<file path="config.mk">
export PLATFORM = ihp-sg13g2
export DESIGN_NAME = lives_counter_flat
export DESIGN_NICKNAME = d
export VERILOG_FILES = /design/src/rtl/lives_counter_pkg.sv /design/src/rtl/lives_counter_if.sv /design/src/rtl/lives_counter_frame_timer.sv /design/src/rtl/lives_counter.sv /design/src/flat_wrapper.sv
export SDC_FILE = /design/constraint.sdc
export NUM_CORES = 1
export LEC_CHECK = 0
export BUFFER_PORTS_ARGS = -buffer_cell sg13g2_buf_2
export CELL_PAD_IN_SITES_DETAIL_PLACEMENT = 1
export CELL_PAD_IN_SITES_GLOBAL_PLACEMENT = 2
export CORE_ASPECT_RATIO = 1.4
export CORE_UTILIZATION = 25
export CTS_CLUSTER_DIAMETER = 150
export DETAILED_ROUTE_END_ITERATION = 7
export PLACE_DENSITY = 0.61
export SLEW_MARGIN = 25
export SYNTH_ARGS = -nofsm -noshare
export SYNTH_HDL_FRONTEND = slang
export SYNTH_SLANG_ARGS = --single-unit
</file>
<file path="constraint.sdc">
create_clock -name clk -period 1.2 [get_ports clk]
set_clock_uncertainty 0.05 [all_clocks]
set_input_delay 0.18 -clock clk [delete_from_list [all_inputs] [get_ports clk]]
set_output_delay 0.18 -clock clk [all_outputs]
set_load 0.01 [all_outputs]
</file>
<file path="src/rtl/lives_counter_pkg.sv">
// Shared types and helpers for the monkey life bookkeeping block.
package lives_pkg;

  typedef enum logic [2:0] {
    IDLE      = 3'd0,
    PLAYING   = 3'd1,
    DYING     = 3'd2,
    INVULN    = 3'd3,
    GAME_OVER = 3'd4
  } lives_state_t;

  localparam int LIVES_W = 2;

  function automatic logic [LIVES_W-1:0] sat_dec(input logic [LIVES_W-1:0] v);
    return (v == {LIVES_W{1'b0}}) ? v : v - {{(LIVES_W-1){1'b0}}, 1'b1};
  endfunction

  function automatic logic [LIVES_W-1:0] sat_inc(input logic [LIVES_W-1:0] v,
                                                 input logic [LIVES_W-1:0] max_v);
    return (v >= max_v) ? max_v : v + {{(LIVES_W-1){1'b0}}, 1'b1};
  endfunction

endpackage

</file>
<file path="src/rtl/lives_counter_if.sv">
// Event inputs and display/control outputs of the lives counter.
interface lives_counter_if;
  import lives_pkg::*;

  logic               startOfFrame;
  logic               startGame;
  logic               collision;
  logic               bonusLife;
  logic [LIVES_W-1:0] numOfLives;
  logic               monkeyBlink;
  logic               freezeMonkey;
  logic               respawnPulse;
  logic               lifeLostPulse;
  logic               gameOver;

  modport master (
    output startOfFrame, startGame, collision, bonusLife,
    input  numOfLives, monkeyBlink, freezeMonkey, respawnPulse, lifeLostPulse, gameOver
  );

  modport slave (
    input  startOfFrame, startGame, collision, bonusLife,
    output numOfLives, monkeyBlink, freezeMonkey, respawnPulse, lifeLostPulse, gameOver
  );
endinterface

</file>
<file path="src/rtl/lives_counter_frame_timer.sv">
// Saturating startOfFrame counter shared by the DYING and INVULN windows.
module frame_timer #(
  parameter int CNT_W = 7
) (
  input  logic             clk,
  input  logic             resetN,
  input  logic             clear,
  input  logic             startOfFrame,
  input  logic [CNT_W-1:0] target,
  output logic             done,
  output logic [CNT_W-1:0] count
);

  logic [CNT_W-1:0] count_r;

  // Frame count: clear has priority, then count up and hold at all-ones
  always_ff @(posedge clk) begin
    if (resetN) begin
      count_r <= {CNT_W{1'b0}};
    end else if (clear) begin
      count_r <= {CNT_W{1'b0}};
    end else if (startOfFrame && (count_r != {CNT_W{1'b1}})) begin
      count_r <= count_r + {{(CNT_W-1){1'b0}}, 1'b1};
    end else begin
      count_r <= count_r;
    end
  end

  assign count = count_r;
  assign done  = (count_r >= target);

endmodule

</file>
<file path="src/rtl/lives_counter.sv">
// Monkey life sequencing: hit -> death pause -> invulnerable respawn -> game over.
// Optional macro LIVES_BONUS_EN enables bonusLife increments in PLAYING/INVULN.
module lives_counter
  import lives_pkg::*;
#(
  parameter int MAX_LIVES     = 3,
  parameter int DEATH_FRAMES  = 30,
  parameter int INVULN_FRAMES = 90,
  parameter int BLINK_SHIFT   = 3
) (
  input logic           clk,
  input logic           resetN,
  lives_counter_if.slave bus
);

  localparam int FRAME_MAX = (DEATH_FRAMES > INVULN_FRAMES) ? DEATH_FRAMES : INVULN_FRAMES;
  localparam int CNT_W     = $clog2(FRAME_MAX + 1);
  localparam logic [LIVES_W-1:0] MAX_L      = LIVES_W'(MAX_LIVES);
  localparam logic [CNT_W-1:0]   DEATH_TGT  = CNT_W'(DEATH_FRAMES);
  localparam logic [CNT_W-1:0]   INVULN_TGT = CNT_W'(INVULN_FRAMES);

  lives_state_t       state_r, next_state_s;
  logic [LIVES_W-1:0] lives_r, lives_next_s;
  logic               collision_d_r;
  logic               hit_s, bonus_s;
  logic               timer_clear_s, timer_done_s;
  logic [CNT_W-1:0]   timer_target_s, frame_count_s;
  logic               life_lost_next_s, respawn_next_s;
  logic               blink_r, freeze_r, respawn_r, life_lost_r, game_over_r;

  assign hit_s = bus.collision & ~collision_d_r;

`ifdef LIVES_BONUS_EN
  assign bonus_s = bus.bonusLife;
`else
  assign bonus_s = 1'b0;
`endif

  // The counter restarts on every state change, so a frame coinciding with the hit is not counted
  assign timer_clear_s  = (next_state_s != state_r) || !((state_r == DYING) || (state_r == INVULN));
  assign timer_target_s = (state_r == DYING) ? DEATH_TGT : INVULN_TGT;

  frame_timer #(.CNT_W(CNT_W)) u_timer (
    .clk          (clk),
    .resetN       (resetN),
    .clear        (timer_clear_s),
    .startOfFrame (bus.startOfFrame),
    .target       (timer_target_s),
    .done         (timer_done_s),
    .count        (frame_count_s)
  );

  // Next-state, lives and pulse decode; a hit beats a same-cycle bonus
  always_comb begin
    next_state_s     = state_r;
    lives_next_s     = lives_r;
    life_lost_next_s = 1'b0;
    respawn_next_s   = 1'b0;
    case (state_r)
      IDLE: begin
        if (bus.startGame) begin
          next_state_s = PLAYING;
          lives_next_s = MAX_L;
        end else begin
          next_state_s = IDLE;
        end
      end
      PLAYING: begin
        if (hit_s) begin
          next_state_s     = DYING;
          lives_next_s     = sat_dec(lives_r);
          life_lost_next_s = 1'b1;
        end else if (bonus_s) begin
          lives_next_s = sat_inc(lives_r, MAX_L);
        end else begin
          lives_next_s = lives_r;
        end
      end
      DYING: begin
        if (timer_done_s && (lives_r == {LIVES_W{1'b0}})) begin
          next_state_s = GAME_OVER;
        end else if (timer_done_s) begin
          next_state_s   = INVULN;
          respawn_next_s = 1'b1;
        end else begin
          next_state_s = DYING;
        end
      end
      INVULN: begin
        if (timer_done_s) begin
          next_state_s = PLAYING;
        end else begin
          next_state_s = INVULN;
        end
        if (bonus_s) begin
          lives_next_s = sat_inc(lives_r, MAX_L);
        end else begin
          lives_next_s = lives_r;
        end
      end
      GAME_OVER: begin
        if (bus.startGame) begin
          next_state_s = PLAYING;
          lives_next_s = MAX_L;
        end else begin
          lives_next_s = {LIVES_W{1'b0}};
        end
      end
      default: begin
        next_state_s = IDLE;
        lives_next_s = MAX_L;
      end
    endcase
  end

  // State, lives and registered outputs
  always_ff @(posedge clk) begin
    if (resetN) begin
      state_r       <= IDLE;
      lives_r       <= MAX_L;
      collision_d_r <= 1'b0;
      blink_r       <= 1'b0;
      freeze_r      <= 1'b0;
      respawn_r     <= 1'b0;
      life_lost_r   <= 1'b0;
      game_over_r   <= 1'b0;
    end else begin
      state_r       <= next_state_s;
      lives_r       <= lives_next_s;
      collision_d_r <= bus.collision;
      blink_r       <= (state_r == INVULN) && (next_state_s == INVULN) && frame_count_s[BLINK_SHIFT];
      freeze_r      <= (next_state_s == DYING);
      respawn_r     <= respawn_next_s;
      life_lost_r   <= life_lost_next_s;
      game_over_r   <= (next_state_s == GAME_OVER);
    end
  end

  assign bus.numOfLives    = lives_r;
  assign bus.monkeyBlink   = blink_r;
  assign bus.freezeMonkey  = freeze_r;
  assign bus.respawnPulse  = respawn_r;
  assign bus.lifeLostPulse = life_lost_r;
  assign bus.gameOver      = game_over_r;

endmodule

</file>
<file path="src/flat_wrapper.sv">
// flat-port wrapper written by rule: the top's interface ports become plain ports
module lives_counter_flat import lives_pkg::*;
#(
  parameter int MAX_LIVES     = 3,
  parameter int DEATH_FRAMES  = 30,
  parameter int INVULN_FRAMES = 90,
  parameter int BLINK_SHIFT   = 3
)
  (clk, resetN, bus_startOfFrame, bus_startGame, bus_collision, bus_bonusLife, bus_numOfLives, bus_monkeyBlink, bus_freezeMonkey, bus_respawnPulse, bus_lifeLostPulse, bus_gameOver);
  lives_counter_if bus_i ();
  input logic clk;
  input logic resetN;
  input wire logic [$bits(bus_i.startOfFrame)-1:0] bus_startOfFrame;
  input wire logic [$bits(bus_i.startGame)-1:0] bus_startGame;
  input wire logic [$bits(bus_i.collision)-1:0] bus_collision;
  input wire logic [$bits(bus_i.bonusLife)-1:0] bus_bonusLife;
  output wire logic [$bits(bus_i.numOfLives)-1:0] bus_numOfLives;
  output wire logic [$bits(bus_i.monkeyBlink)-1:0] bus_monkeyBlink;
  output wire logic [$bits(bus_i.freezeMonkey)-1:0] bus_freezeMonkey;
  output wire logic [$bits(bus_i.respawnPulse)-1:0] bus_respawnPulse;
  output wire logic [$bits(bus_i.lifeLostPulse)-1:0] bus_lifeLostPulse;
  output wire logic [$bits(bus_i.gameOver)-1:0] bus_gameOver;
  assign bus_i.startOfFrame = bus_startOfFrame;
  assign bus_i.startGame = bus_startGame;
  assign bus_i.collision = bus_collision;
  assign bus_i.bonusLife = bus_bonusLife;
  assign bus_numOfLives = bus_i.numOfLives;
  assign bus_monkeyBlink = bus_i.monkeyBlink;
  assign bus_freezeMonkey = bus_i.freezeMonkey;
  assign bus_respawnPulse = bus_i.respawnPulse;
  assign bus_lifeLostPulse = bus_i.lifeLostPulse;
  assign bus_gameOver = bus_i.gameOver;
  lives_counter #(.MAX_LIVES(MAX_LIVES), .DEATH_FRAMES(DEATH_FRAMES), .INVULN_FRAMES(INVULN_FRAMES), .BLINK_SHIFT(BLINK_SHIFT)) u_core (.clk(clk), .resetN(resetN), .bus(bus_i));
endmodule
</file>
==> out/metrics.cfg <==
[critical_path]
path_max_fanout = 8
max_stage_delay_ps = 250
worst_ep_required_time_ps = 1210
critical_path_arrival_ps = 1110
slowest_stage = dfrbpq_1
crit_type = flop to flop
cp-start-kind = flop
cp_cell_sequence = inv_1, a21oi_1, a221oi_1, o21ai_1, buf_4, nor3_1
cp-end-kind = flop

[sta]
hold_viol = 0
fmax_ghz = 0.9093
finalCriticalPeriod_ps = 1100
rsz0062_at_grt = yes
slew_headroom = 0.9325
slew_violations = 0
finalCritPeriodShare = 0.9165
tightest_slew_ps = 169.1
drv_fanout = 0
finalSetupViolCount = 0

[place]
placed_area_um2 = 1863
gp_congestion = 0.4681
portBuffers = 11
dpl.hpwl_mm = 2.393

[clock_tree]
cts_tree = done
numClockSinks = 17
root_buffer = buf_4
path_clk_slew_ps = 40
h-tree-depth = 2
cts_setup_buffers = 0
cts_buffers = 5
worstSkewPairLatency_ps = 190
clockBufferDepth = 2

[pwr]
switching_share = 0.1644
p_clk_frac = 0.256
leakage_nw = 243.1
ir_drop_mv = 3.080
p_seq_frac = 0.680
p_switching_w = 0.0001911
powerDensity_nw_per_um2 = 588.2
p_int_w = 0.0009708
power_frac_comb = 0.064

[cells_and_area]
fin_nets = 147
syn_to_final_growth_pct = 26.63
drive_above_1_share = 0.1761
finalInstanceArea_um2 = 1976
final_cell_mix = tiehi, nor2_1, dfrbpq_1, buf_1, buf_2
fin_util = 0.3288
layout_commonest_cell = tiehi
diodes = 0

[logic_synthesis]
ys_types = 24
yosys_warnings = 1
synthCells = 95
synth_seq_cells = 17
seq_area_frac_synth = 0.5337
syn_area_um2 = 1560
synth.avg_cell_area_um2 = 16.43

[global_route]
grt_pass1_vias = 818
track_usage = 0.03677
grt_antenna_before_repair = 0
grt-ovfl-total = 0
grt_pass1_wl_mm = 4.946
grt_max_degree = 9

[job]
max_cap_viol_count = 0

[route]
via_count = 750
wl_mm = 3.057
drt_iter0_markers = 62
drtAntennaViolNets = 0
wl_per_cell_um = 21.53
drc = 0
firstDrtPassIters = 4
via_per_inst = 5.282

[hold_path]
hold_class = primary input to flop

[die]
die_area_um2 = 13080
initial_core_util = 0.2597
die_w_um = 101.8
pin_count = 13
fp.dieH_um = 128.5
coreArea_um2 = 6009
rows = 24
nWellTaps = 0

[run_status]
status = finished clean

## timing repair
| action | CTS | global route |
|---|---|---|
| hold buffers | 0 | 0 |
| gates resized for setup | 0 | 8 |
| setup endpoints to repair | 0 | 7 |
## logic make-up (layout without fill, tap and decap cells)
group / Yosys count / after routing / synth area share
xor gates and xnor gates: 4 / 4 / 0.03721
other: 1 / 17 / 0.004651
and+or+nand+nor: 48 / 48 / 0.2756
AOI/OAI and AO/OA: 19 / 19 / 0.1256
DFF: 17 / 17 / 0.5337
buffers and inverters: 6 / 37 / 0.02326
## per-stage QoR
stage                     total power, W  TNS, ps  hold WS [ps]  worst slack (ps)  std cells
after global placement         0.0008701        0         262.2             69.88        134
after global routing            0.001213   -1.292         97.66            -1.292        142
final                           0.001162        0         104.2             100.2        142
after CTS                       0.001178        0         96.12             63.46        142
after floorplan                0.0008406        0         182.8             85.47        111
after detailed placement       0.0008714        0         263.7             57.69        134
## cell usage after synthesis
| library cell | instances | area share |
|---|---|---|
| nand3_1 | 1 | 0.0058 |
| and2_1 | 5 | 0.029 |
| dfrbpq_1 | 17 | 0.53 |
| nand4_1 | 3 | 0.021 |
| nand2b_1 | 1 | 0.0058 |
| a221oi_1 | 3 | 0.028 |
| tiehi | 1 | 0.0047 |
| a21o_1 | 2 | 0.016 |
| nand3b_1 | 2 | 0.016 |
| nor2b_2 | 1 | 0.0081 |
| nor4_1 | 1 | 0.0070 |
| xor2_1 | 2 | 0.019 |
| inv_1 | 5 | 0.017 |
| a21oi_1 | 10 | 0.058 |
| nor3_1 | 4 | 0.023 |
| or2_1 | 3 | 0.017 |
| and4_1 | 2 | 0.019 |
| nor2b_1 | 2 | 0.012 |
| nor2_1 | 16 | 0.074 |
| xnor2_1 | 2 | 0.019 |
| nand2_1 | 6 | 0.028 |
| buf_2 | 1 | 0.0058 |
| o21ai_1 | 4 | 0.023 |
| or4_1 | 1 | 0.0093 |
## final timing paths
| path | start | cells after the start | slack, ps | to |
|---|---|---|---|---|
| worst max-delay path | u_core.state_r[1] | 6 | 100 | u_core.u_timer.count[0] |
| worst min-delay path | bus_collision | 2 | 100 | u_core.collision_d_r |
| worst max register to register | u_core.state_r[1] | 6 | 100 | u_core.u_timer.count[0] |
| worst min register to register | u_core.u_timer.count[0] | 2 | 270 | u_core.u_timer.count[0] |
## registers in the layout, summed over array words and instances, names as in the netlist
name and cells:
u_core.u_timer.count 7, u_core.bus.respawnPulse 1, u_core.collision_d_r 1, u_core.bus.numOfLives 2, u_core.bus.gameOver 1, u_core.bus.freezeMonkey 1, u_core.bus.monkeyBlink 1, u_core.state_r 2
u_core.bus.lifeLostPulse 1
## power by group through the flow
stage / clock network (W) / registers [W] / logic (W)
final: 0.000298 / 0.000790 / 0.0000740
after global routing: 0.000338 / 0.000791 / 0.0000833
after CTS: 0.000316 / 0.000789 / 0.0000736
after detailed placement: 0 / 0.000798 / 0.0000731
after global placement: 0 / 0.000798 / 0.0000721
after floorplan: 0 / 0.000795 / 0.0000454
## worst max-delay path, delay by kind of cell (launching register included)
| kind | cells | cell delay, ps |
|---|---|---|
| flops | 1 | 250 |
| buf+inv | 2 | 220 |
| simple gates | 1 | 90 |
| compound gates | 3 | 360 |
## layer usage
layer,GRT usage,wire length (um),vias to the layer above
Metal3,0.04962,1107,4
Metal4,0,29,0
Metal1,-,-,422
Metal2,0.1070,1920,324
Metal5,0,0,-
## area by class of cell
type                       count  area [um2]
tie                           17       123.4
fill                         462        4033
multi-input combinational     71       694.9
sequential                    17       840.1
inverter                       5       27.22
timing repair buffer          24       201.4
clock inverter                 3       16.33
clock buffer                   5       72.58
(Power assumes the default switching activity.)
